===== src/rtl/obj_sprite_reader.sv =====
// Sprite-ROM reader for one object: scan-position hit test, ROM addressing, pixel-on flag, life cycle.
// Latency: pix_x/pix_y at cycle N -> rom_x/rom_y/rom_en at N+1 -> pix_on at N+2 (fixed).
// Backpressure: pos_valid/pos_ready into a one-entry holding register, drained only at frame_start.
// Optional feature macro: OBJ_SPRITE_MIRROR_EN (adds i_mirror, horizontal flip of rom_x).
module obj_sprite_reader #(
  parameter int OBJ_W        = 6,
  parameter int OBJ_H        = 6,
  parameter int HW           = 10,
  parameter int FLASH_FRAMES = 8
) (
  input  logic          clk,
  input  logic          rst_n,
  input  logic [HW-1:0] i_pix_x,
  input  logic [HW-1:0] i_pix_y,
  input  logic          i_frame_start,
  input  logic [HW-1:0] i_pos_x,
  input  logic [HW-1:0] i_pos_y,
  input  logic          i_pos_valid,
  output logic          o_pos_ready,
  input  logic          i_hit,
  output logic [2:0]    o_rom_x,
  output logic [2:0]    o_rom_y,
  output logic          o_rom_en,
  input  logic          i_rom_data,
  output logic          o_pix_on,
`ifdef OBJ_SPRITE_MIRROR_EN
  input  logic          i_mirror,
`endif
  output logic          o_obj_alive
);

  localparam int CW = (FLASH_FRAMES > 1) ? $clog2(FLASH_FRAMES) : 1;

  typedef enum logic [1:0] {
    ST_DEAD  = 2'd0,
    ST_ALIVE = 2'd1,
    ST_FLASH = 2'd2
  } state_t;

  state_t        r_state;
  state_t        w_state_nxt;
  logic [CW-1:0] r_flash_cnt;
  logic [CW-1:0] w_flash_cnt_nxt;
  logic          r_alive;

  logic          r_pend_vld;
  logic [HW-1:0] r_pend_x;
  logic [HW-1:0] r_pend_y;
  logic [HW-1:0] r_cur_x;
  logic [HW-1:0] r_cur_y;

  logic          w_xfer;
  logic          w_apply;
  logic [HW-1:0] w_new_x;
  logic [HW-1:0] w_new_y;

  logic [HW-1:0] w_lx;
  logic [HW-1:0] w_ly;
  logic          w_inside;
  logic          w_show;
  logic [2:0]    w_rom_x;

  logic [2:0]    r_rom_x;
  logic [2:0]    r_rom_y;
  logic          r_rom_en;
  logic          r_pix_on;

  // A transfer coinciding with frame_start bypasses the holding register.
  assign o_pos_ready = ~r_pend_vld;
  assign w_xfer      = i_pos_valid & ~r_pend_vld;
  assign w_apply     = i_frame_start & (r_pend_vld | w_xfer);
  assign w_new_x     = r_pend_vld ? r_pend_x : i_pos_x;
  assign w_new_y     = r_pend_vld ? r_pend_y : i_pos_y;

  // Holding register and frame-synchronous position update.
  always_ff @(posedge clk or negedge rst_n) begin
    if (!rst_n) begin
      r_pend_vld <= 1'b0;
      r_pend_x   <= '0;
      r_pend_y   <= '0;
      r_cur_x    <= '0;
      r_cur_y    <= '0;
    end else if (i_frame_start) begin
      r_pend_vld <= 1'b0;
      if (w_apply) begin
        r_cur_x <= w_new_x;
        r_cur_y <= w_new_y;
      end
    end else if (w_xfer) begin
      r_pend_vld <= 1'b1;
      r_pend_x   <= i_pos_x;
      r_pend_y   <= i_pos_y;
    end
  end

  // Life-cycle state register; obj_alive follows the next state on the same edge.
  always_ff @(posedge clk or negedge rst_n) begin
    if (!rst_n) begin
      r_state     <= ST_DEAD;
      r_flash_cnt <= '0;
      r_alive     <= 1'b0;
    end else begin
      r_state     <= w_state_nxt;
      r_flash_cnt <= w_flash_cnt_nxt;
      r_alive     <= (w_state_nxt != ST_DEAD);
    end
  end

  // Next-state logic: respawn on applied position, hit starts the flash, flash ends after FLASH_FRAMES frames.
  always_comb begin
    w_state_nxt     = r_state;
    w_flash_cnt_nxt = r_flash_cnt;
    case (r_state)
      ST_DEAD: begin
        if (w_apply) w_state_nxt = ST_ALIVE;
      end
      ST_ALIVE: begin
        if (i_hit) begin
          w_state_nxt     = ST_FLASH;
          w_flash_cnt_nxt = '0;
        end
      end
      ST_FLASH: begin
        if (i_frame_start) begin
          if (r_flash_cnt == CW'(FLASH_FRAMES - 1)) begin
            w_state_nxt     = ST_DEAD;
            w_flash_cnt_nxt = '0;
          end else begin
            w_flash_cnt_nxt = r_flash_cnt + 1'b1;
          end
        end
      end
      default: begin
        w_state_nxt     = ST_DEAD;
        w_flash_cnt_nxt = '0;
      end
    endcase
  end

  // Output decode: visibility from state, wrapped offsets against the current position.
  always_comb begin
    w_show   = (r_state == ST_ALIVE) | ((r_state == ST_FLASH) & r_flash_cnt[0]);
    w_lx     = i_pix_x - r_cur_x;
    w_ly     = i_pix_y - r_cur_y;
    w_inside = (w_lx < HW'(OBJ_W)) && (w_ly < HW'(OBJ_H));
`ifdef OBJ_SPRITE_MIRROR_EN
    w_rom_x  = i_mirror ? (3'(OBJ_W - 1) - w_lx[2:0]) : w_lx[2:0];
`else
    w_rom_x  = w_lx[2:0];
`endif
  end

  // Two-stage pipeline: ROM address stage, then registered pixel-on from the ROM bit.
  always_ff @(posedge clk or negedge rst_n) begin
    if (!rst_n) begin
      r_rom_x  <= '0;
      r_rom_y  <= '0;
      r_rom_en <= 1'b0;
      r_pix_on <= 1'b0;
    end else begin
      r_rom_x  <= w_rom_x;
      r_rom_y  <= w_ly[2:0];
      r_rom_en <= w_inside & w_show;
      r_pix_on <= r_rom_en & i_rom_data;
    end
  end

  assign o_rom_x     = r_rom_x;
  assign o_rom_y     = r_rom_y;
  assign o_rom_en    = r_rom_en;
  assign o_pix_on    = r_pix_on;
  assign o_obj_alive = r_alive;

endmodule


===== config.mk =====
export PLATFORM = ihp-sg13g2
export DESIGN_NAME = obj_sprite_reader
export DESIGN_NICKNAME = d
export VERILOG_FILES = /design/src/rtl/obj_sprite_reader.sv
export SDC_FILE = /design/constraint.sdc
export NUM_CORES = 1
export LEC_CHECK = 0
export BUFFER_PORTS_ARGS = -buffer_cell sg13g2_buf_4
export CORE_UTILIZATION = 30
export CTS_CLUSTER_SIZE = 6
export DETAILED_ROUTE_END_ITERATION = 7
export GPL_TIMING_DRIVEN = 1
export SLEW_MARGIN = 40
export SYNTH_ARGS = -nofsm -noshare
export SYNTH_HDL_FRONTEND = slang
export SYNTH_SLANG_ARGS = --single-unit

===== constraint.sdc =====
create_clock -name clk -period 1.4 [get_ports clk]
set_input_delay 0.07 -clock clk [delete_from_list [all_inputs] [get_ports clk]]
set_output_delay 0.07 -clock clk [all_outputs]
set_load 0.03 [all_outputs]

==> summary.txt, run 1 <==
Placed design
  • PortBufs: 55
  • Dpl ws: -148.0 ps
  • RD Place Congestion: 0.4973
  • Detailed Place HPWL: 8939 um
  • Dpl cell area: 6690 sq um

Clocking
  • Clk sinks: 55
  • H-tree depth: 3
  • Worst-Skew Late Latency: 240 ps
  • Clk pin slew, worst setup/hold paths: 50 ps
  • Clk root buf: buf_4
  • Total CTS buffers: 9
  • CTS tree: done
  • Clk buf depth: 2

Routing
  • DRT iter0 DRCs: 221
  • Via/cell ratio: 6.179
  • Routed WL: 10990 um
  • DRT Pass-1 Iters: 4
  • Final ANT Viol Nets: 0
  • Via count: 2756
  • Routed len/inst: 24.64 um
  • DRC: 0

Die
  • # IOs: 56
  • Starting Density: 30.53%
  • DIE WIDTH: 173.1 um
  • Row count: 36
  • Die footprint: 29970 sq um
  • Tapcells: 0
  • Total core area: 18750 sq um
  • Chip height: 173.1 um

Power
  • Total leakage power: 772.9 nW
  • Pwr dens: 601.2 nW/um^2
  • Total power: 4.228 mW
  • Worst vdd ir: 0.01064 V

Flow run
  • Max-cap violations: 0

GRT
  • Total GRT Usage: 5.062%
  • First-pass GRT wire length: 17400 um
  • Initial antenna violation count: 0
  • GR Overflow Total: 0
  • Largest net degree at the start of global routing: 9
  • Vias in the first global route: 2817

Layout
  • Final instance area: 7033 sq um
  • Layout area overhead: 22.89%
  • Register Area: 2696 sq um
  • Fillers: 1189
  • Area of the multi-input gates: 2865 sq um
  • Final #Nets: 493
  • Ant diodes: 0
  • Layout cell share with drive strength beyond 1: 17.71%

STA
  • Final worst setup slack: -100.6 ps
  • Final worst clock skew: 7.179 ps
  • Post-route minimum period: 1501 ps
  • Pins over their fanout limit: 0
  • Final setup fails: 1
  • Final Hold Fails: 0
  • Setup TNS: -100.6 ps
  • Slew @ Worst Pin: 240.4 ps
  • Period Utilization, post-route: 107.2%
  • RSZ-0062 raised after global routing: true
  • Fmax: 666.4 MHz
  • Slew Limit Fails: 0
  • Slew HR: 90.41%

Synthesis
  • Syn avg cell area: 16.68 sq um
  • Cell with the most instances after synthesis: dfrbpq_1
  • Synth top area cells: dfrbpq_1 47%, mux2_1 8.9%, o21ai_1 5.9%
  • Yosys reg bits: 55
  • Post-synth top cells: 55 x dfrbpq_1, 37 x o21ai_1, 28 x mux2_1, 28 x nand2_1, 24 x a21oi_1
  • Ys flop type: dfrbpq_1
  • Synth Cell Area: 5723 sq um
  • Share of the synthesized area in the top cell type: 47.08%
  • Ys Warns: 1
  • Syn Nets: 389
  • Yosys top cell by area: dfrbpq_1
  • Syn Inst Count: 343
  • Cell variety after synth: 27
  • Post-synthesis sequential area ratio: 47.08%

Min path
  • Min-delay worst type: primary input to register

Status
  • Failing checks: setup timing
  • Status: complete, but fails checks

Worst setup path
  • Critical path peak fanout: 4
  • CP startpoint kind: register
  • Crit. End Element: register
  • Crit Path Class: register to register
  • Worst Path Arrival: 1610 ps
  • CP Data Required Time: 1510 ps
[routing by layer]
metal | up-vias | wire [um] | GRT usage, %
Metal5 | - | 0 | 0
Metal4 | 0 | 370 | 0
Metal3 | 46 | 5055 | 7.972
Metal2 | 1247 | 5563 | 12.83
Metal1 | 1463 | - | -
[power by group]
group | switching [mW] | internal (mW)
sequential | 0.147 | 2.53
combinational | 0.471 | 0.512
clock | 0.331 | 0.239
total | 0.949 | 3.28
[area by class of cell]
type / instances / area share [%]
Multi-Input combinational cell: 262 / 40.74
Sequential cell: 55 / 38.34
Timing Repair Buffer: 107 / 18.06
Clock inverter: 1 / 0.07740
Clock buffer: 9 / 1.858
Inverter: 12 / 0.9288
[per-stage QoR]
| step | instances | hold WS (ps) | util, % |
|---|---|---|---|
| 3_3_place_gp | 425 | 219.0 | 35.69 |
| 6_report | 446 | 17.69 | 37.51 |
| 3_5_place_dp | 425 | 220.6 | 35.69 |
| 2_1_floorplan | 343 | 122.7 | - |
| 4_1_cts | 440 | 6.308 | 36.90 |
| 5_1_grt | 446 | 1.696 | 37.51 |
[worst max-delay path, stage by stage, from the launching register on]
cell	delay, ps
dfrbpq_2	200
buf_1	70
and2_1	70
o21ai_1	140
nand4_1	140
a221oi_1	160
buf_2	130
nor2_2	30
mux2_1	170
or4_1	170
a221oi_1	80
[kinds of logic after synthesis]
kind of cell / synth area share, %
AO/OA/AOI/OAI: 13.88
AND/OR/NAND/NOR: 20.99
XOR/XNOR: 5.580
buffers and inverters: 3.583
flip-flops: 47.08
multiplexers: 8.878
[final timing paths]
kind                                   from         end  slack (ps)  depth (start not counted)
worst min register to register     o_rom_en    o_pix_on         310                          1
worst max register to register   r_cur_x[1]    o_rom_en        -100                         10
min in group asynchronous             rst_n  r_cur_x[3]          40                          1
max in group asynchronous             rst_n    o_rom_en         990                          3
worst min-delay path            i_pos_valid  r_pend_vld          20                          3
worst max-delay path             r_cur_x[1]    o_rom_en        -100                         10
[sequential cells by signal, summed over array words and instances (netlist names)]
name	flops
r_pend_x	10
r_pend_y	10
o_rom_x	3
o_rom_en	1
r_pend_vld	1
r_cur_y	10
o_obj_alive	1
o_pix_on	1
o_rom_y	3
r_cur_x	10
r_state	2
r_flash_cnt	3
[layout by cell type, fill, tap and decap left out, drive strengths merged, types with 6 or more instances in the layout]
cell	instances
buf	107
dfrbpq	55
o21ai	37
nand2	28
mux2	28
a21oi	24
and2	23
nor2b	16
nand2b	13
inv	13
xnor2	13
nor3	13
nor2	12
xor2	9
dlygate4sd3	9
a21o	7
a221oi	6
a22oi	6
nand4	6
[what timing repair did]
item | in CTS | in global routing
endpoints found under the hold margin | 4 | 5
setup buffers | 1 | 1
gates resized for setup | 3 | 4
pin swaps | 7 | 3
endpoints found under the setup margin | 1 | 1
hold buffers | 4 | 5
Note: power is estimated with default switching activity, not from simulation.
==> inputs of run 2 (changes only) <==
Settings changed: REMOVE_ABC_BUFFERS set to 1.
==> run 2 against run 1 <==
  * The flow still finishes with violations (setup timing)
  * Core utilization rose by 0.69 points
  * Via count fell by 1.6%
  * Clock-buffer cell count did not move
  * Flip-flop and latch count did not move
  * Fmax rose by 3.3%
  * Sequential power barely moved
  * Non-clock buffer count rose by 11
  * Clock skew fell by 3.4 ps
  * Sequential share of layout area fell by 0.69 points
  * Worst setup slack improved by 48 ps
==> summary.txt, run 2 (synthesized netlist as in run 1, its figures left out) <==
Die
  • Row count: 36 (unchanged)
  • Total core area: 18750 sq um (unchanged)
  • # IOs: 56 (unchanged)
  • Die footprint: 29970 sq um (unchanged)
  • Chip height: 173.1 um (unchanged)
  • Tapcells: 0 (unchanged)
  • Starting Density: 30.53% (unchanged)
  • DIE WIDTH: 173.1 um (unchanged)

STA
  • Period Utilization, post-route: 103.7% (-3.4 points)
  • Pins over their fanout limit: 0 (unchanged)
  • RSZ-0062 raised after global routing: true
  • Slew Limit Fails: 0 (unchanged)
  • Final setup fails: 1 (unchanged)
  • Slew @ Worst Pin: 261.3 ps (+20.97 ps)
  • Final worst setup slack: -52.45 ps (+48.11 ps)
  • Fmax: 688.5 MHz (+3.3%)
  • Slew HR: 89.58% (-0.84 points)
  • Final worst clock skew: 3.790 ps (-3.389 ps)
  • Post-route minimum period: 1452 ps (-48.11 ps)
  • Final Hold Fails: 0 (unchanged)
  • Setup TNS: -52.45 ps (+48.11 ps)

Clocking
  • Clk pin slew, worst setup/hold paths: 50 ps (about the same)
  • Clk sinks: 55 (unchanged)
  • Total CTS buffers: 9 (unchanged)
  • Clk root buf: buf_4
  • Clk buf depth: 2 (unchanged)
  • CTS tree: done
  • Worst-Skew Late Latency: 240 ps (about the same)
  • H-tree depth: 3 (unchanged)

Placed design
  • Detailed Place HPWL: 8989 um (+0.55%)
  • Dpl ws: -93.26 ps (+54.76 ps)
  • RD Place Congestion: 0.4795 (-3.6%)
  • Placed insts: 432 (+1.6%)
  • PortBufs: 55 (unchanged)

Worst setup path
  • CP Data Required Time: 1500 ps (about the same)
  • Critical path peak fanout: 4 (unchanged)
  • Worst Path Arrival: 1550 ps (-60 ps)
  • Setup slack, reg-to-reg: -50 ps (+50 ps)
  • CP startpoint kind: register
  • Crit Path Class: register to register
  • Most frequent cell on the critical path: a221oi_1
  • Crit. End Element: register
  • CP cell instances: nor2b_2 > a221oi_1 > and4_1 > a21o_1 > mux2_1 > a22oi_1 > or4_1 > a221oi_1
  • Max stage delay on crit path: 230 ps (+30 ps)
  • Slowest CP cell: and4_1

Layout
  • Commonest non-fill, non-tap cells in the layout: 64 x buf_4, 54 x dfrbpq_1, 43 x buf_1
  • Most common cell after layout, fill and taps aside: buf_4
  • Area of the multi-input gates: 2841 sq um (-0.82%)
  • Non-Filler Instances: 457 (+2.5%)
  • Fillers: 1207 (+1.5%)
  • Layout area overhead: 25.14%
  • Layout cell share with drive strength beyond 1: 16.41% (-1.3 points)
  • Ant diodes: 0 (unchanged)
  • Util after Layout: 38.20% (+0.69 points)
  • Final #Nets: 504 (+2.2%)
  • Register Area: 2696 sq um (unchanged)

GRT
  • Largest net degree at the start of global routing: 9 (unchanged)
  • First-pass GRT wire length: 17610 um (+1.2%)
  • Vias in the first global route: 2755 (-2.2%)
  • Total GRT Usage: 5.137% (+0.075 points)
  • Initial antenna violation count: 0 (unchanged)
  • GR Overflow Total: 0 (unchanged)

Power
  • Worst vdd ir: 0.007000 V (-34%)
  • Pwr dens: 592.8 nW/um^2 (-1.4%)
  • Total leakage power: 762.2 nW (-1.4%)

Routing
  • DRC: 0 (unchanged)
  • DRT iter0 DRCs: 136 (-38%)
  • Via/cell ratio: 5.937 (-3.9%)
  • Via count: 2713 (-1.6%)
  • Final ANT Viol Nets: 0 (unchanged)
  • Routed WL: 11020 um (+0.24%)
  • DRT Pass-1 Iters: 4 (unchanged)
  • Routed len/inst: 24.11 um (-2.2%)

Status
  • Status: complete, but fails checks
  • Failing checks: setup timing

Flow run
  • Max-cap violations: 0 (unchanged)

Min path
  • Min-delay worst type: primary input to register
## run 2: cell types whose count changed in the layout (fill, tap and decap cells not counted)
cell,change
nor4_1,+2
nor2b_1,-1
and4_1,+1
nor2b_2,+1
nor4_2,-2
buf_2,-3
nor2_2,-1
buf_1,+7
nor2_1,+1
dlygate4sd3_1,+5
and4_2,-1
buf_8,+2
## run 2: final cells by class
cell class / instances / area share [%]
clock buffers: 9 / 1.824
clock inverters: 1 / 0.07601
inverters: 12 / 0.9121
multi-input cells: 262 / 39.68
flip-flops and latches: 55 / 37.65
repair buffers: 118 / 19.86
## run 2: report_power, final
group	total (mW)	switching [mW]	internal [mW]
Sequential	2.67	0.148	2.53
Combinational	0.992	0.467	0.525
Clock	0.578	0.338	0.240
Total	4.25	0.953	3.29
## run 2: repair_timing
action                     CTS  global route
cloned                       0             0
hold buffers                 4            10
pin swaps                    6             1
setup endpoints to repair    1             1
resized for setup            6             0
hold endpoints to repair     3            10
setup buffers                1             0
## run 2: per-layer routing
metal | track usage (%) | up-vias | wire, um
Metal3 | 8.120 | 51 | 4797
Metal5 | 0 | - | 0
Metal1 | - | 1479 | -
Metal2 | 12.98 | 1183 | 6022
Metal4 | 0 | 0 | 196
## run 2: critical path, delay by kind of cell (launching register included)
family           cells  cell delay [ps]
multiplexers         1               90
flip-flops           1              210
AND/OR/NAND/NOR      3              530
AO/OA/AOI/OAI        4              490
## run 2: worst paths after layout
kind / start / to / depth (start not counted)
max: r_cur_x[1] / o_rom_en / 8
min: i_pos_y[3] / r_pend_y[3] / 2
max reg2reg: r_cur_x[1] / o_rom_en / 8
min reg2reg: o_rom_en / o_pix_on / 1
max in group asynchronous: rst_n / r_state[0] / 3
min in group asynchronous: rst_n / r_pend_y[4] / 2
## run 2: through the flow
| step | power, mW | hold WS [ps] | cell area (sq um) |
|---|---|---|---|
| 2_1_floorplan | 3.269 | 122.7 | 5583 |
| 4_1_cts | 4.261 | 4.797 | 6998 |
| 3_5_place_dp | 3.660 | 227.3 | 6753 |
| 6_report | 4.245 | 27.71 | 7161 |
| 5_1_grt | 4.457 | 1.011 | 7161 |
| 3_3_place_gp | 3.629 | 225.8 | 6753 |
==> inputs of run 3 (changes only) <==
Clock period 1.4 ns to 1.3 ns, I/O delays scaled along.
==> run 3 against run 2 <==
  * Combinational power rose by 13%
  * Design area rose by 2.4%
  * Clock skew rose by 0.85 ps
  * The flow still finishes with violations (setup timing)
  * Largest cell class unchanged
  * Largest power group unchanged
  * Clock-buffer cell count did not move
  * Final cell count rose by 4.6%
  * Sequential share of layout area fell by 0.87 points
  * Global-route usage rose by 0.081 points
  * Hold slack got worse by 5.0 ps
  * Total power rose by 8.2%
==> summary.txt, run 3 (synthesized netlist as in run 1, its figures left out) <==
Status
  • Status: complete, but fails checks
  • Failing checks: setup timing

STA
  • Post-route minimum period: 1466 ps (+13.39 ps)
  • RSZ-0062 raised after global routing: true
  • Final worst setup slack: -165.8 ps (-113.4 ps)
  • Pins over their fanout limit: 0 (unchanged)
  • Slew Limit Fails: 0 (unchanged)
  • Period Utilization, post-route: 112.8% (+9.0 points)
  • Final setup fails: 1 (unchanged)
  • Final Hold Fails: 0 (unchanged)
  • Final worst clock skew: 4.641 ps (+0.8508 ps)
  • Fmax: 682.2 MHz (-0.91%)
  • Slew @ Worst Pin: 262.0 ps (+0.6528 ps)
  • Slew HR: 89.55% (about the same)

Flow run
  • Max-cap violations: 0 (unchanged)

Die
  • Die footprint: 29970 sq um (unchanged)
  • Tapcells: 0 (unchanged)
  • Starting Density: 30.53% (unchanged)
  • Total core area: 18750 sq um (unchanged)
  • Row count: 36 (unchanged)
  • DIE WIDTH: 173.1 um (unchanged)
  • Chip height: 173.1 um (unchanged)
  • # IOs: 56 (unchanged)

Power
  • Total leakage power: 754.9 nW (-0.96%)
  • Pwr dens: 626.8 nW/um^2 (+5.7%)
  • Worst vdd ir: 0.005835 V (-17%)

Worst setup path
  • CP Data Required Time: 1390 ps (-110 ps)
  • Critical path peak fanout: 4 (unchanged)
  • Worst Path Arrival: 1560 ps (about the same)
  • Crit Path Class: register to register
  • CP startpoint kind: register
  • Worst Reg-to-Reg Cells: 9 (+1)
  • Crit. End Element: register

Min path
  • Hold depth: 3 (+1)
  • Min-delay worst type: primary input to register

Routing
  • Via/cell ratio: 5.812 (-2.1%)
  • Routed WL: 11210 um (+1.8%)
  • Metal3 Wirelength: 4872 um (+1.6%)
  • DRT Metal2 WL: 6031 um (+0.15%)
  • Routed len/inst: 23.46 um (-2.7%)
  • DRC: 0 (unchanged)
  • Final ANT Viol Nets: 0 (unchanged)
  • DRT iter0 DRCs: 102 (-25%)
  • DRT Pass-1 Iters: 4 (unchanged)
  • Via count: 2778 (+2.4%)
  • WL Metal4: 311 um (+59%)

GRT
  • Total GRT Usage: 5.219% (+0.081 points)
  • First-pass GRT wire length: 18040 um (+2.4%)
  • Metal4 Use GR: 0.07492% (+0.075 points)
  • Metal3 Usage GRT: 8.292% (+0.17 points)
  • Largest net degree at the start of global routing: 9 (unchanged)
  • Vias in the first global route: 2952 (+7.2%)
  • Metal2 Usage GRT: 13.05% (+0.075 points)
  • GR Overflow Total: 0 (unchanged)
  • Top Usage Layer GRT: Metal2
  • Initial antenna violation count: 0 (unchanged)

Clocking
  • Clk buf depth: 2 (unchanged)
  • Clk root buf: buf_4
  • CTS tree: done
  • Worst-Skew Late Latency: 230 ps (about the same)
  • Clk pin slew, worst setup/hold paths: 50 ps (about the same)
  • H-tree depth: 3 (unchanged)
  • Total CTS buffers: 9 (unchanged)
  • Clk sinks: 55 (unchanged)

Placed design
  • Detailed Place HPWL: 9115 um (+1.4%)
  • Placed insts: 450 (+4.2%)
  • RD Place Congestion: 0.4831 (+0.75%)
  • Dpl cell area: 6887 sq um (+2.0%)
  • PortBufs: 55 (unchanged)

Layout
  • Fillers: 1191 (-1.3%)
  • Layout area overhead: 28.09%
  • Util after Layout: 39.10% (+0.90 points)
  • Final #Nets: 525 (+4.2%)
  • Non-Filler Instances: 478 (+4.6%)
  • Most common cell after layout, fill and taps aside: buf_4
  • Ant diodes: 0 (unchanged)
  • Final instance area: 7330 sq um (+2.4%)
  • Commonest non-fill, non-tap cells in the layout: 64 x buf_4, 60 x buf_1, 54 x dfrbpq_1
  • Layout cell share with drive strength beyond 1: 16.32% (-0.093 points)
[run 3: routing by layer]
layer / share of wire, % / up-vias
Metal2: 54 / 1208
Metal1: - / 1519
Metal3: 43 / 51
Metal5: 0 / -
Metal4: 2.8 / 0
[run 3: stage by stage]
stage          setup slack [ps]  hold slack [ps]  power, mW  TNS, ps
2_1_floorplan            -495.4            117.7      3.521   -19710
3_3_place_gp             -123.1            220.9      3.937   -123.1
5_1_grt                  -254.1           0.8411      4.834   -254.1
3_5_place_dp             -190.5            221.1      3.974   -190.5
4_1_cts                  -169.4            4.202      4.589   -169.4
6_report                 -165.8            22.71      4.594   -165.8
[run 3: layout make-up]
cell class              instances  area, sq um  share of cell area, %
flip-flops and latches         55         2696                  36.78
clock inverters                 1        5.443                0.07426
inverters                      12        65.32                 0.8911
clock buffers                   9        130.6                  1.782
multi-input cells             262         2850                  38.89
repair buffers                139         1582                  21.58
[run 3: power breakdown]
group,switching (mW),internal (mW),total (mW)
logic,0.529,0.589,1.12
clock network,0.352,0.258,0.611
registers,0.143,2.72,2.86
[run 3: final timing paths]
kind / slack [ps] / startpoint / endpoint
worst max-delay path: -170 / r_cur_x[1] / o_rom_en
worst min-delay path: 20 / i_pos_valid / r_pend_vld
worst max register to register: -170 / r_cur_x[1] / o_rom_en
worst min register to register: 290 / o_rom_en / o_pix_on
max in group asynchronous: 800 / rst_n / r_pend_x[4]
min in group asynchronous: 30 / rst_n / r_pend_y[8]
[run 3: repair_timing]
| item | CTS | global route |
|---|---|---|
| hold buffers | 3 | 13 |
| setup endpoints to repair | 1 | 1 |
| cloned | 0 | 0 |
| hold endpoints to repair | 3 | 13 |
| setup buffers | 1 | 1 |
| gates resized for setup | 2 | 4 |
| pin swaps | 7 | 7 |
[run 3: worst max-delay path, cell delays in order (launching register included)]
cell and delay (ps):
dfrbpq_2 200, buf_2 90, and2_1 70, o21ai_1 120, nand4_1 150, a221oi_1 240, nor2_1 90, mux2_1 130
or4_1 160, a221oi_1 80
